==> src/rtl/mult_accum.sv <==
// Batch accumulator for a 12x12 multiplier stream, with a one-deep output slot and HOLD stall.
// Build option MULT_ACCUM_SAT_EN: saturate the accumulator on carry out instead of wrapping.

module mult_accum #(
    parameter int unsigned LEN   = 4,
    parameter int unsigned ACC_W = 32
) (
    input  logic                     clk,
    input  logic                     reset_n,
    input  logic [23:0]              in_result,
    input  logic                     in_done,
    input  logic                     clear,
    output logic [ACC_W-1:0]         out_sum,
    output logic                     out_valid,
    input  logic                     out_ready,
    output logic [$clog2(LEN+1)-1:0] count,
    output logic                     ovf,
    output logic                     drop
);
    localparam int unsigned CNT_W = $clog2(LEN+1);

    typedef enum logic {ACCUM = 1'b0, HOLD = 1'b1} state_t;

    state_t           state_q, state_d;
    logic [ACC_W-1:0] acc_q, acc_d;
    logic [CNT_W-1:0] count_d;
    logic [ACC_W-1:0] out_sum_d;
    logic             out_valid_d, ovf_d, drop_d;

    logic [ACC_W:0]   sum_ext;
    logic [ACC_W-1:0] sum_val;
    logic             carry, transfer, slot_free, last;

    assign sum_ext   = {1'b0, acc_q} + (ACC_W+1)'(in_result);
    assign carry     = sum_ext[ACC_W];
    assign transfer  = out_valid & out_ready;
    assign slot_free = ~out_valid | transfer;
    assign last      = (count == CNT_W'(LEN - 1));

`ifdef MULT_ACCUM_SAT_EN
    // Once clamped, further non-zero products carry again and keep it clamped.
    assign sum_val = carry ? '1 : sum_ext[ACC_W-1:0];
`else
    assign sum_val = sum_ext[ACC_W-1:0];
`endif

    always_ff @(posedge clk or negedge reset_n) begin
        if (!reset_n) state_q <= ACCUM;
        else          state_q <= state_d;
    end

    always_comb begin
        state_d = state_q;
        if (clear) begin
            state_d = ACCUM;
        end else begin
            case (state_q)
                ACCUM: if (in_done && last && !slot_free) state_d = HOLD;
                HOLD:  if (transfer) state_d = ACCUM;
            endcase
        end
    end

    // Next values for the accumulator and the registered outputs.
    always_comb begin
        acc_d       = acc_q;
        count_d     = count;
        out_sum_d   = out_sum;
        out_valid_d = out_valid;
        ovf_d       = ovf;
        drop_d      = drop;
        if (transfer) out_valid_d = 1'b0;
        if (clear) begin
            acc_d   = '0;
            count_d = '0;
            ovf_d   = 1'b0;
            drop_d  = 1'b0;
        end else begin
            case (state_q)
                ACCUM: begin
                    if (in_done) begin
                        if (carry) ovf_d = 1'b1;
                        if (last && slot_free) begin
                            out_sum_d   = sum_val;
                            out_valid_d = 1'b1;
                            acc_d       = '0;
                            count_d     = '0;
                        end else if (last) begin
                            acc_d   = sum_val;
                            count_d = CNT_W'(LEN);
                        end else begin
                            acc_d   = sum_val;
                            count_d = count + CNT_W'(1);
                        end
                    end
                end
                HOLD: begin
                    if (transfer) begin
                        out_sum_d   = acc_q;
                        out_valid_d = 1'b1;
                        acc_d       = in_done ? ACC_W'(in_result) : '0;
                        count_d     = in_done ? CNT_W'(1) : '0;
                    end else if (in_done) begin
                        drop_d = 1'b1;
                    end
                end
            endcase
        end
    end

    always_ff @(posedge clk or negedge reset_n) begin
        if (!reset_n) begin
            acc_q     <= '0;
            count     <= '0;
            out_sum   <= '0;
            out_valid <= 1'b0;
            ovf       <= 1'b0;
            drop      <= 1'b0;
        end else begin
            acc_q     <= acc_d;
            count     <= count_d;
            out_sum   <= out_sum_d;
            out_valid <= out_valid_d;
            ovf       <= ovf_d;
            drop      <= drop_d;
        end
    end

endmodule

==> config.mk <==
export PLATFORM = asap7
export DESIGN_NAME = mult_accum
export DESIGN_NICKNAME = d
export VERILOG_FILES = /design/src/rtl/mult_accum.sv
export SDC_FILE = /design/constraint.sdc
export NUM_CORES = 1
export LEC_CHECK = 0
export ABC_AREA = 1
export CORE_ASPECT_RATIO = 0.7
export CORE_MARGIN = 2.5
export CORE_UTILIZATION = 58
export CORNER = TC
export DETAILED_ROUTE_END_ITERATION = 16
export DONT_BUFFER_PORTS = 1
export PLACE_DENSITY = 0.86
export SYNTH_ARGS = -nofsm -noshare
export SYNTH_HDL_FRONTEND = slang
export SYNTH_SLANG_ARGS = --single-unit
==> constraint.sdc <==
# times in ps, capacitances in fF
create_clock -name clk -period 322 [get_ports clk]
set_clock_uncertainty 10 [all_clocks]
set_input_delay 16.1 -clock clk [delete_from_list [all_inputs] [get_ports clk]]
set_output_delay 16.1 -clock clk [all_outputs]
set_load 1 [all_outputs]
==> results of run 1 <==
-- timing repair --
action | CTS | global route
pin swaps | 22 | 52
setup buffers | 8 | 6
hold buffers | 80 | 1
hold endpoints to repair | 114 | 2
endpoints found under the setup margin | 42 | 54
-- final cells by class --
| type | count | area [sq um] | area share [%] |
|---|---|---|---|
| Inverter | 148 | 6.707 | 5.540 |
| Timing Repair Buffer | 202 | 17.22 | 14.22 |
| Tie cell | 71 | 3.106 | 2.565 |
| Clock inverter | 5 | 0.6853 | 0.5661 |
| Clock buffer | 11 | 1.196 | 0.9876 |
| Sequential cell | 71 | 26.91 | 22.23 |
| Multi-Input combinational cell | 574 | 62.96 | 52.01 |
| Tap cell | 78 | 2.274 | 1.879 |
-- placed cells by master, fill, tap and decap left out, drive strengths merged, types with 5 or more instances in the layout --
cell       instances
BUF              213
INV              152
NAND2            114
NOR2              76
AOI21             75
OAI21             75
AO21              72
DFFASRHQN         71
TIEHI             71
OA21              39
AND2              35
XOR2              34
XNOR2             17
OAI22              8
AOI22              6
AND3               5
NAND3              5
-- logic make-up (layout without fill, tap and decap cells) --
| logic type | after synthesis | after routing | synth area share [%] |
|---|---|---|---|
| AOI/OAI and AO/OA | 281 | 281 | 31.12 |
| and+or+nand+nor | 241 | 241 | 23.56 |
| buffers and inverters | 175 | 366 | 9.281 |
| DFF | 71 | 71 | 27.37 |
| xor gates and xnor gates | 51 | 51 | 8.421 |
| adders and majority gates | 1 | 1 | 0.2076 |
| other | 1 | 71 | 0.04448 |
-- routing by layer --
| metal | track usage [%] | up-vias | routed length (um) |
|---|---|---|---|
| M7 | 0 | - | 0 |
| M6 | 0 | 0 | 0 |
| M5 | 1.830 | 2 | 68 |
| M4 | 2.750 | 58 | 338 |
| M3 | 15.91 | 564 | 1032 |
| M2 | 21.44 | 4309 | 886 |
| M1 | - | 3042 | - |
-- worst max-delay path: stages (launching register included) --
cell         delay, ps
DFFASRHQNx1         62
INVx2               13
NAND2x2             15
INVx2                9
FAx1                30
AOI21x1             24
NAND2x1             18
AOI21x1             18
NAND2x1             21
NAND2x1             21
AOI21x1             20
XOR2x1              29
NOR2x1              16
OAI21x1             16
-- through the flow --
step	cells	total power [W]	hold slack [ps]	util (%)
finish	1160	0.001573	1.777	74.18
global route	1160	0.001638	0.3207	74.18
CTS	1156	0.001554	0.2104	73.62
detailed placement	1052	0.001338	-12.30	68.19
global placement	1052	0.001327	-12.19	68.19
floorplan	891	0.001122	-15.06	-
-- registers in the layout, summed over array words and instances, names as in the netlist --
| name | flops |
|---|---|
| count | 3 |
| state_q | 1 |
| ovf | 1 |
| drop | 1 |
| out_valid | 1 |
| acc_q | 32 |
| out_sum | 32 |
-- power breakdown --
group | internal [W] | switching (W) | leakage [nW]
logic | 0.000463 | 0.000564 | 83.1
clock network | 0.0000752 | 0.000107 | 2.03
registers | 0.000317 | 0.0000468 | 11.5
total | 0.000855 | 0.000718 | 96.7
-- worst max-delay path by stage --
| stage | startpoint | slack [ps] | to | cells past startpoint |
|---|---|---|---|---|
| 2_1_floorplan | acc_q[0] | -7 | out_sum[16] | 12 |
| 3_3_place_gp | acc_q[0] | -12 | out_sum[18] | 13 |
| 3_5_place_dp | acc_q[0] | -19 | out_sum[18] | 13 |
| 4_1_cts | acc_q[0] | -15 | out_sum[18] | 13 |
| 5_1_grt | acc_q[0] | -32 | out_sum[18] | 13 |
| 6_report | acc_q[0] | -20 | out_sum[18] | 13 |
==> results.sh, run 1 <==
export IMPL_gp_congestion=0.5955
export IMPL_critPathLaunchType="flop"
export IMPL_count_of_boundary_i_o_pins=67
export IMPL_via_count_of_the_first_global_routing_pass=7189
export IMPL_worst_slew_pin_transition_ps=118.1
export IMPL_clk_insertion_delay_late_ps=67
export IMPL_remaining_drc_errors=0
export IMPL_min_delay_start="in_result[22]"
export IMPL_htreeDepth=3
export IMPL_cts_root_to_sink_buffers=2
export IMPL_worst_endpoint_required_ps=359
export IMPL_rsz0062_at_grt="true"
export IMPL_yosysUniqueCellTypes=35
export IMPL_route_antenna_remaining_nets=0
export IMPL_synth_top_cells_by_area="DFFASRHQNx1 (27%), NAND2x1 (9.3%), AOI21x1 (8.9%)"
export IMPL_crit_path_end_kind="flop"
export IMPL_violated_checks="negative setup slack"
export IMPL_clock_tree_root_cell="BUFx4"
export IMPL_r2r_end="out_sum[18]"
export IMPL_chipHeight_um=15.89
export IMPL_count_of_cells_along_the_worst_hold_path=5
export IMPL_routed_wire_length_per_instance_um=2.006
export IMPL_gr_total_overflow=0
export IMPL_die_w_um=20.56
export IMPL_layout_area_overhead_vs_synth_pct=23.10
export IMPL_cts_inserted_buffers=9
export IMPL_detailed_place_hpwl_um=1780
export IMPL_core_region_area_sq_um=163.2
export IMPL_drive_gt1_share_pct=35.40
export IMPL_drt_iter0_markers=166
export IMPL_synthesis_area_per_instance_sq_um=0.1198
export IMPL_antenna_cells=0
export IMPL_total_number_of_vias=7975
export IMPL_worst_hold_path_endpoint="out_sum[22]"
export IMPL_synth_commonest_cells="INVx1 (143), NAND2x1 (104), AOI21x1 (75), OAI21x1 (75), AO21x1 (72)"
export IMPL_timing_reg2reg_worst_path_depth=13
export IMPL_wirelength_um=2327
export IMPL_synthesis_instances=821
export IMPL_slew_viol_final=0
export IMPL_timing_hold_violations_final=0
export IMPL_finalInstanceArea_sq_um=121.1
export IMPL_synth_top_cell_area_share_pct=27.37
export IMPL_finalSetupViolations=39
export IMPL_grtUsageTotal_pct=8.624
export IMPL_path_clk_slew_ps=26
export IMPL_place_port_buffers=0
export IMPL_power_per_cell_area_nw_per_um2=13000
export IMPL_critPathArrivalTime_ps=379
export IMPL_maxClockFrequency_ghz=2.925
export IMPL_max_cap_viol_count=0
export IMPL_total_leakage_power_nw=96.66
export IMPL_layout_nets=1107
export IMPL_drt_pre_antenna_iters=6
export IMPL_grt_start_max_net_pins=72
export IMPL_synth_seq_area_share_pct=27.37
export IMPL_worst_r2r_startpoint="acc_q[0]"
export IMPL_synth_seq_cells=71
export IMPL_criticalPathCategory="flop to flop"
export IMPL_vias_per_cell=6.875
export IMPL_post_route_worst_setup_slack_ps=-19.88
export IMPL_floorplan_initialDensity_pct=60.26
export IMPL_preCtsSetupSlack_ps=-19.15
export IMPL_synth_top_cell_by_area="DFFASRHQNx1"
export IMPL_worst_rel_slew_slack_pct=63.09
export IMPL_place_area_sq_um=111.3
export IMPL_grt_pass1_wl_um=3686
export IMPL_total_negative_setup_slack_ps=-417.5
export IMPL_die_area_sq_um=326.8
export IMPL_nFillCells=791
export IMPL_reg2reg_slack_ps=-20
export IMPL_min_period_over_period_pct=106.2
export IMPL_period_needed_ps=341.9
export IMPL_path_max_fanout=2
export IMPL_hold_crit_path_type="input pin to flop"
export IMPL_tritoncts="built"
export IMPL_ir_drop_v=0.005343
export IMPL_synthArstFlopShare_pct=100.0
export IMPL_post_synth_top_count_cell="INVx1"
export IMPL_yosys_most_used_dff="DFFASRHQNx1"
export IMPL_synth_warn=1
export IMPL_rows=39
export IMPL_clock_sink_count=71
export IMPL_netlist_area_sq_um=98.34
export IMPL_status="complete, but fails checks"
Power figures use the tool's default switching activity.
==> run 2, diff against run 1 <==
--- a/config.mk
+++ b/config.mk
@@ -10,9 +10,10 @@
 export CORE_MARGIN = 2.5
 export CORE_UTILIZATION = 58
 export CORNER = TC
+export CTS_BUF_LIST = BUFx16f_ASAP7_75t_R
 export DETAILED_ROUTE_END_ITERATION = 16
 export DONT_BUFFER_PORTS = 1
-export PLACE_DENSITY = 0.86
+export PLACE_DENSITY = 0.79
 export SYNTH_ARGS = -nofsm -noshare
 export SYNTH_HDL_FRONTEND = slang
 export SYNTH_SLANG_ARGS = --single-unit
==> results.sh, run 2 (synthesis results as in run 1) <==
export IMPL_count_of_boundary_i_o_pins=67
export IMPL_post_route_worst_setup_slack_ps=-19.52
export IMPL_drt_iter0_markers=149
export IMPL_place_port_buffers=0
export IMPL_route_antenna_remaining_nets=0
export IMPL_grtUsagem3_pct=15.98
export IMPL_routed_wire_length_per_instance_um=2.065
export IMPL_cts_inserted_buffers=9
export IMPL_groute_layer_m4_usage_pct=3.207
export IMPL_path_clk_slew_ps=11
export IMPL_path_max_fanout=3
export IMPL_floorplan_initialDensity_pct=60.26
export IMPL_timing_hold_violations_final=0
export IMPL_criticalPathCategory="flop to flop"
export IMPL_rsz0062_at_grt="true"
export IMPL_critPathLaunchType="flop"
export IMPL_count_of_cells_along_the_worst_hold_path=4
export IMPL_min_delay_start="in_result[14]"
export IMPL_period_needed_ps=341.5
export IMPL_rows=39
export IMPL_min_period_over_period_pct=106.1
export IMPL_ir_drop_v=0.005752
export IMPL_cts_root_to_sink_buffers=2
export IMPL_total_leakage_power_nw=97.07
export IMPL_maxClockFrequency_ghz=2.928
export IMPL_core_region_area_sq_um=163.2
export IMPL_most_common_library_cell_in_the_layout_ignoring_fill_and_taps="INVx1"
export IMPL_worst_hold_path_endpoint="acc_q[14]"
export IMPL_crit_path_end_kind="flop"
export IMPL_remaining_drc_errors=0
export IMPL_vias_per_cell=6.904
export IMPL_worst_slew_pin_transition_ps=133.5
export IMPL_drt_pre_antenna_iters=4
export IMPL_grt_pass1_wl_um=3636
export IMPL_clk_insertion_delay_late_ps=49
export IMPL_worst_endpoint_required_ps=342
export IMPL_htreeDepth=3
export IMPL_total_number_of_vias=7802
export IMPL_drive_gt1_share_pct=33.56
export IMPL_grt_use_m2_pct=21.15
export IMPL_totalPowerFinal_w=0.001727
export IMPL_detailed_place_hpwl_um=1787
export IMPL_timing_reg2reg_worst_path_depth=10
export IMPL_antenna_cells=0
export IMPL_layout_area_overhead_vs_synth_pct=22.49
export IMPL_status="complete, but fails checks"
export IMPL_most_common_layout_cells="INVx1 (134), BUFx3 (114), NAND2x1 (96)"
export IMPL_critPathArrivalTime_ps=361
export IMPL_layout_area_seq_sq_um=26.91
export IMPL_nFillCells=809
export IMPL_worst_r2r_startpoint="acc_q[9]"
export IMPL_finalSetupViolations=34
export IMPL_die_area_sq_um=326.8
export IMPL_gp_congestion=0.5865
export IMPL_hold_crit_path_type="input pin to flop"
export IMPL_violated_checks="negative setup slack"
export IMPL_clock_sink_count=71
export IMPL_tritoncts="built"
export IMPL_chipHeight_um=15.89
export IMPL_max_cap_viol_count=0
export IMPL_reg2reg_slack_ps=-20
export IMPL_clock_tree_root_cell="BUFx16f"
export IMPL_via_count_of_the_first_global_routing_pass=6939
export IMPL_instances_no_fill=1130
export IMPL_gr_total_overflow=0
export IMPL_r2r_end="out_sum[12]"
export IMPL_largest_registers="acc_q x32, out_sum x32, count x3"
export IMPL_worst_rel_slew_slack_pct=58.28
export IMPL_multi_input_comb_area_sq_um=63.01
export IMPL_grtUsageTotal_pct=8.644
export IMPL_power_per_cell_area_nw_per_um2=14330
export IMPL_wirelength_um=2334
export IMPL_total_negative_setup_slack_ps=-336.0
export IMPL_placed_cells=1054
export IMPL_layout_nets=1077
export IMPL_top_usage_layer="M2"
export IMPL_grt_start_max_net_pins=72
export IMPL_slew_viol_final=0
export IMPL_die_w_um=20.56
run 2: through the flow:
step / worst slack (ps) / area, sq um / utilization, % / hold slack, ps
2_1_floorplan: -6.979 / 101.5 / - / -15.06
3_3_place_gp: -14.34 / 111.4 / 68.27 / -12.12
3_5_place_dp: -22.36 / 111.4 / 68.27 / -12.03
4_1_cts: -13.32 / 119.6 / 73.31 / 0.2415
5_1_grt: -28.54 / 120.5 / 73.81 / 3.199
6_report: -19.52 / 120.5 / 73.81 / 1.807
run 2: power breakdown:
part,internal [W],switching (W)
clock,0.000202,0.000131
sequential,0.000320,0.0000471
combinational,0.000464,0.000562
run 2: worst max path at each step:
stage / from / endpoint / slack, ps / cells past startpoint
after floorplan: acc_q[0] / out_sum[16] / -7 / 12
after global placement: acc_q[13] / out_sum[16] / -14 / 10
after detailed placement: acc_q[0] / out_sum[28] / -22 / 12
after CTS: acc_q[0] / out_sum[18] / -13 / 13
after global routing: acc_q[9] / out_sum[12] / -29 / 10
final: acc_q[9] / out_sum[12] / -20 / 10
run 2: per-layer routing:
layer	up-vias	wire length [um]
M7	-	0
M2	4199	869
M6	0	2
M3	559	1028
M1	2981	-
M4	61	366
M5	2	67
run 2: timing repair:
item	in CTS	in global routing
endpoints found under the hold margin	101	0
setup endpoints to repair	32	55
pin swaps	24	34
hold buffers	50	0
setup buffers	6	6
run 2: area by class of cell:
cell class                      instances  area share, %
Multi-Input combinational cell        574          52.31
Sequential cell                        71          22.34
Timing Repair Buffer                  172          12.44
Inverter                              148          5.543
Tie cell                               71          2.578
Clock buffer                            9          2.397
Tap cell                               78          1.888
Clock inverter                          7         0.4962
run 2: worst max-delay path, cell delays in order, from the launching register on:
cell and delay, ps:
DFFASRHQNx1 69, BUFx3 29, XOR2x1 28, NOR2x1 21, NAND2x1 17, NAND2x1 19, OAI21x1 25, BUFx3 27
XOR2x2 33, AO21x1 19, OA21x2 22
==> run 3, diff against run 2 <==
--- a/config.mk
+++ b/config.mk
@@ -8,12 +8,12 @@
 export ABC_AREA = 1
 export CORE_ASPECT_RATIO = 0.7
 export CORE_MARGIN = 2.5
-export CORE_UTILIZATION = 58
+export CORE_UTILIZATION = 60
 export CORNER = TC
 export CTS_BUF_LIST = BUFx16f_ASAP7_75t_R
 export DETAILED_ROUTE_END_ITERATION = 16
 export DONT_BUFFER_PORTS = 1
-export PLACE_DENSITY = 0.79
+export PLACE_DENSITY = 0.78
 export SYNTH_ARGS = -nofsm -noshare
 export SYNTH_HDL_FRONTEND = slang
 export SYNTH_SLANG_ARGS = --single-unit
==> constraint.sdc (replaced) <==
# times in ps, capacitances in fF
create_clock -name clk -period 385 [get_ports clk]
set_clock_uncertainty 10 [all_clocks]
set_input_delay 19.25 -clock clk [delete_from_list [all_inputs] [get_ports clk]]
set_output_delay 19.25 -clock clk [all_outputs]
set_load 1 [all_outputs]
==> results.sh, run 3 (synthesis results as in run 1) <==
export IMPL_via_count_of_the_first_global_routing_pass=6792
export IMPL_crit_path_end_kind="flop"
export IMPL_timing_reg2reg_worst_path_depth=13
export IMPL_period_needed_ps=363.4
export IMPL_critPathLaunchType="flop"
export IMPL_r2r_end="acc_q[10]"
export IMPL_largest_registers="acc_q x32, out_sum x32, count x3"
export IMPL_cts_inserted_buffers=9
export IMPL_clock_sink_count=71
export IMPL_clock_tree_root_cell="BUFx16f"
export IMPL_grtUsageTotal_pct=8.532
export IMPL_route_antenna_remaining_nets=0
export IMPL_tritoncts="built"
export IMPL_drt_iter0_markers=129
export IMPL_maxClockFrequency_ghz=2.752
export IMPL_layout_area_overhead_vs_synth_pct=10.47
export IMPL_wl_m3_um=1042
export IMPL_max_cap_viol_count=0
export IMPL_place_port_buffers=0
export IMPL_postCtsSetupRepairBufs=0
export IMPL_rsz0062_at_grt="false"
export IMPL_min_delay_start="in_done"
export IMPL_slew_viol_final=0
export IMPL_die_w_um=20.30
export IMPL_detailed_place_hpwl_um=1698
export IMPL_worst_rel_slew_slack_pct=55.58
export IMPL_htreeDepth=3
export IMPL_total_leakage_power_nw=79.28
export IMPL_worst_endpoint_required_ps=405
export IMPL_place_area_sq_um=102.1
export IMPL_min_period_over_period_pct=94.38
export IMPL_worst_r2r_startpoint="acc_q[0]"
export IMPL_drive_gt1_share_pct=22.75
export IMPL_status="finished, final reports clean"
export IMPL_hold_ws_ps=3.582
export IMPL_antenna_cells=0
export IMPL_wirelength_um=2236
export IMPL_wirelength_m2_um=793
export IMPL_worst_slew_pin_transition_ps=142.1
export IMPL_total_number_of_vias=7341
export IMPL_total_negative_setup_slack_ps=0
export IMPL_core_region_area_sq_um=156.2
export IMPL_criticalPathCategory="flop to flop"
export IMPL_power_per_cell_area_nw_per_um2=11900
export IMPL_grt_start_max_net_pins=72
export IMPL_remaining_drc_errors=0
export IMPL_critPathArrivalTime_ps=384
export IMPL_gp_congestion=0.5827
export IMPL_path_max_fanout=4
export IMPL_most_common_library_cell_in_the_layout_ignoring_fill_and_taps="INVx1"
export IMPL_nFillCells=846
export IMPL_path_clk_slew_ps=11
export IMPL_routed_wire_length_per_instance_um=2.218
export IMPL_most_common_layout_cells="INVx1 (144), NAND2x1 (104), AOI21x1 (75), OAI21x1 (75), AO21x1 (72)"
export IMPL_drt_pre_antenna_iters=4
export IMPL_floorplan_initialDensity_pct=62.94
export IMPL_hold_crit_path_type="input pin to flop"
export IMPL_die_area_sq_um=318.9
export IMPL_reg2reg_slack_ps=22
export IMPL_vias_per_cell=7.283
export IMPL_finalSetupViolations=0
export IMPL_timing_hold_violations_final=0
export IMPL_grt_pass1_wl_um=3526
export IMPL_layout_nets=957
export IMPL_gr_total_overflow=0
export IMPL_m4_length_um=341
export IMPL_finalInstanceArea_sq_um=108.6
export IMPL_count_of_cells_along_the_worst_hold_path=4
export IMPL_chipHeight_um=15.71
export IMPL_cts_root_to_sink_buffers=2
export IMPL_ir_drop_v=0.005040
export IMPL_clk_insertion_delay_late_ps=49
export IMPL_worst_hold_path_endpoint="out_valid"
export IMPL_count_of_boundary_i_o_pins=67
export IMPL_rows=38
## run 3: area by class of cell
type                    count  area, sq um  share of cell area [%]
clock inverters             7       0.4957                  0.4563
flip-flops and latches     71        26.91                   24.78
multi-input cells         574        62.26                   57.31
inverters                 148        6.546                   6.026
tie cells                  71        3.106                   2.859
well taps                  76        2.216                   2.040
repair buffers             52        4.214                   3.879
clock buffers               9        2.887                   2.657
## run 3: report_power, final
group / switching [W] / leakage [nW] / internal (W)
sequential: 0.0000499 / 11.5 / 0.000268
clock: 0.000104 / 5.12 / 0.000166
combinational: 0.000424 / 62.7 / 0.000281
total: 0.000577 / 79.3 / 0.000715
## run 3: layer usage
layer	GRT usage, %	part of all wire [%]	vias up
M4	3.549	15	45
M5	1.726	2.6	0
M1	-	-	2741
M7	0	0	-
M6	0	0	0
M2	19.78	35	4051
M3	16.45	47	504
## run 3: metrics by stage
stage	utilization, %	std cells	worst slack [ps]	power, W
floorplan	-	891	49.08	0.0009383
detailed placement	65.32	951	21.95	0.001006
global route	69.53	1008	6.692	0.001343
CTS	69.53	1008	22.33	0.001294
finish	69.53	1008	21.64	0.001293
global placement	65.32	951	29.25	0.0009968
## run 3: worst max path at each step
stage	slack (ps)	end	cells past startpoint	start
after floorplan	49	out_sum[16]	12	acc_q[0]
after global placement	29	out_sum[28]	12	acc_q[0]
after detailed placement	22	out_sum[28]	12	acc_q[0]
after CTS	22	out_sum[28]	12	acc_q[0]
after global routing	7	out_sum[28]	12	acc_q[0]
final	22	acc_q[10]	13	acc_q[0]
## run 3: critical path: stages, from the launching register on
cell         delay (ps)
DFFASRHQNx1          53
INVx1                17
NAND2x1              26
INVx1                18
FAx1                 32
AOI21x1              22
NAND2x1              17
AOI21x1              16
NAND2x1              20
NAND2x1              21
XOR2x2               40
NAND2x1              11
AOI22x1              19
BUFx2                22
## run 3: timing repair
| item | in CTS | in global routing |
|---|---|---|
| hold buffers | 41 | 0 |
| endpoints found under the setup margin | 0 | 0 |
| hold endpoints to repair | 102 | 0 |
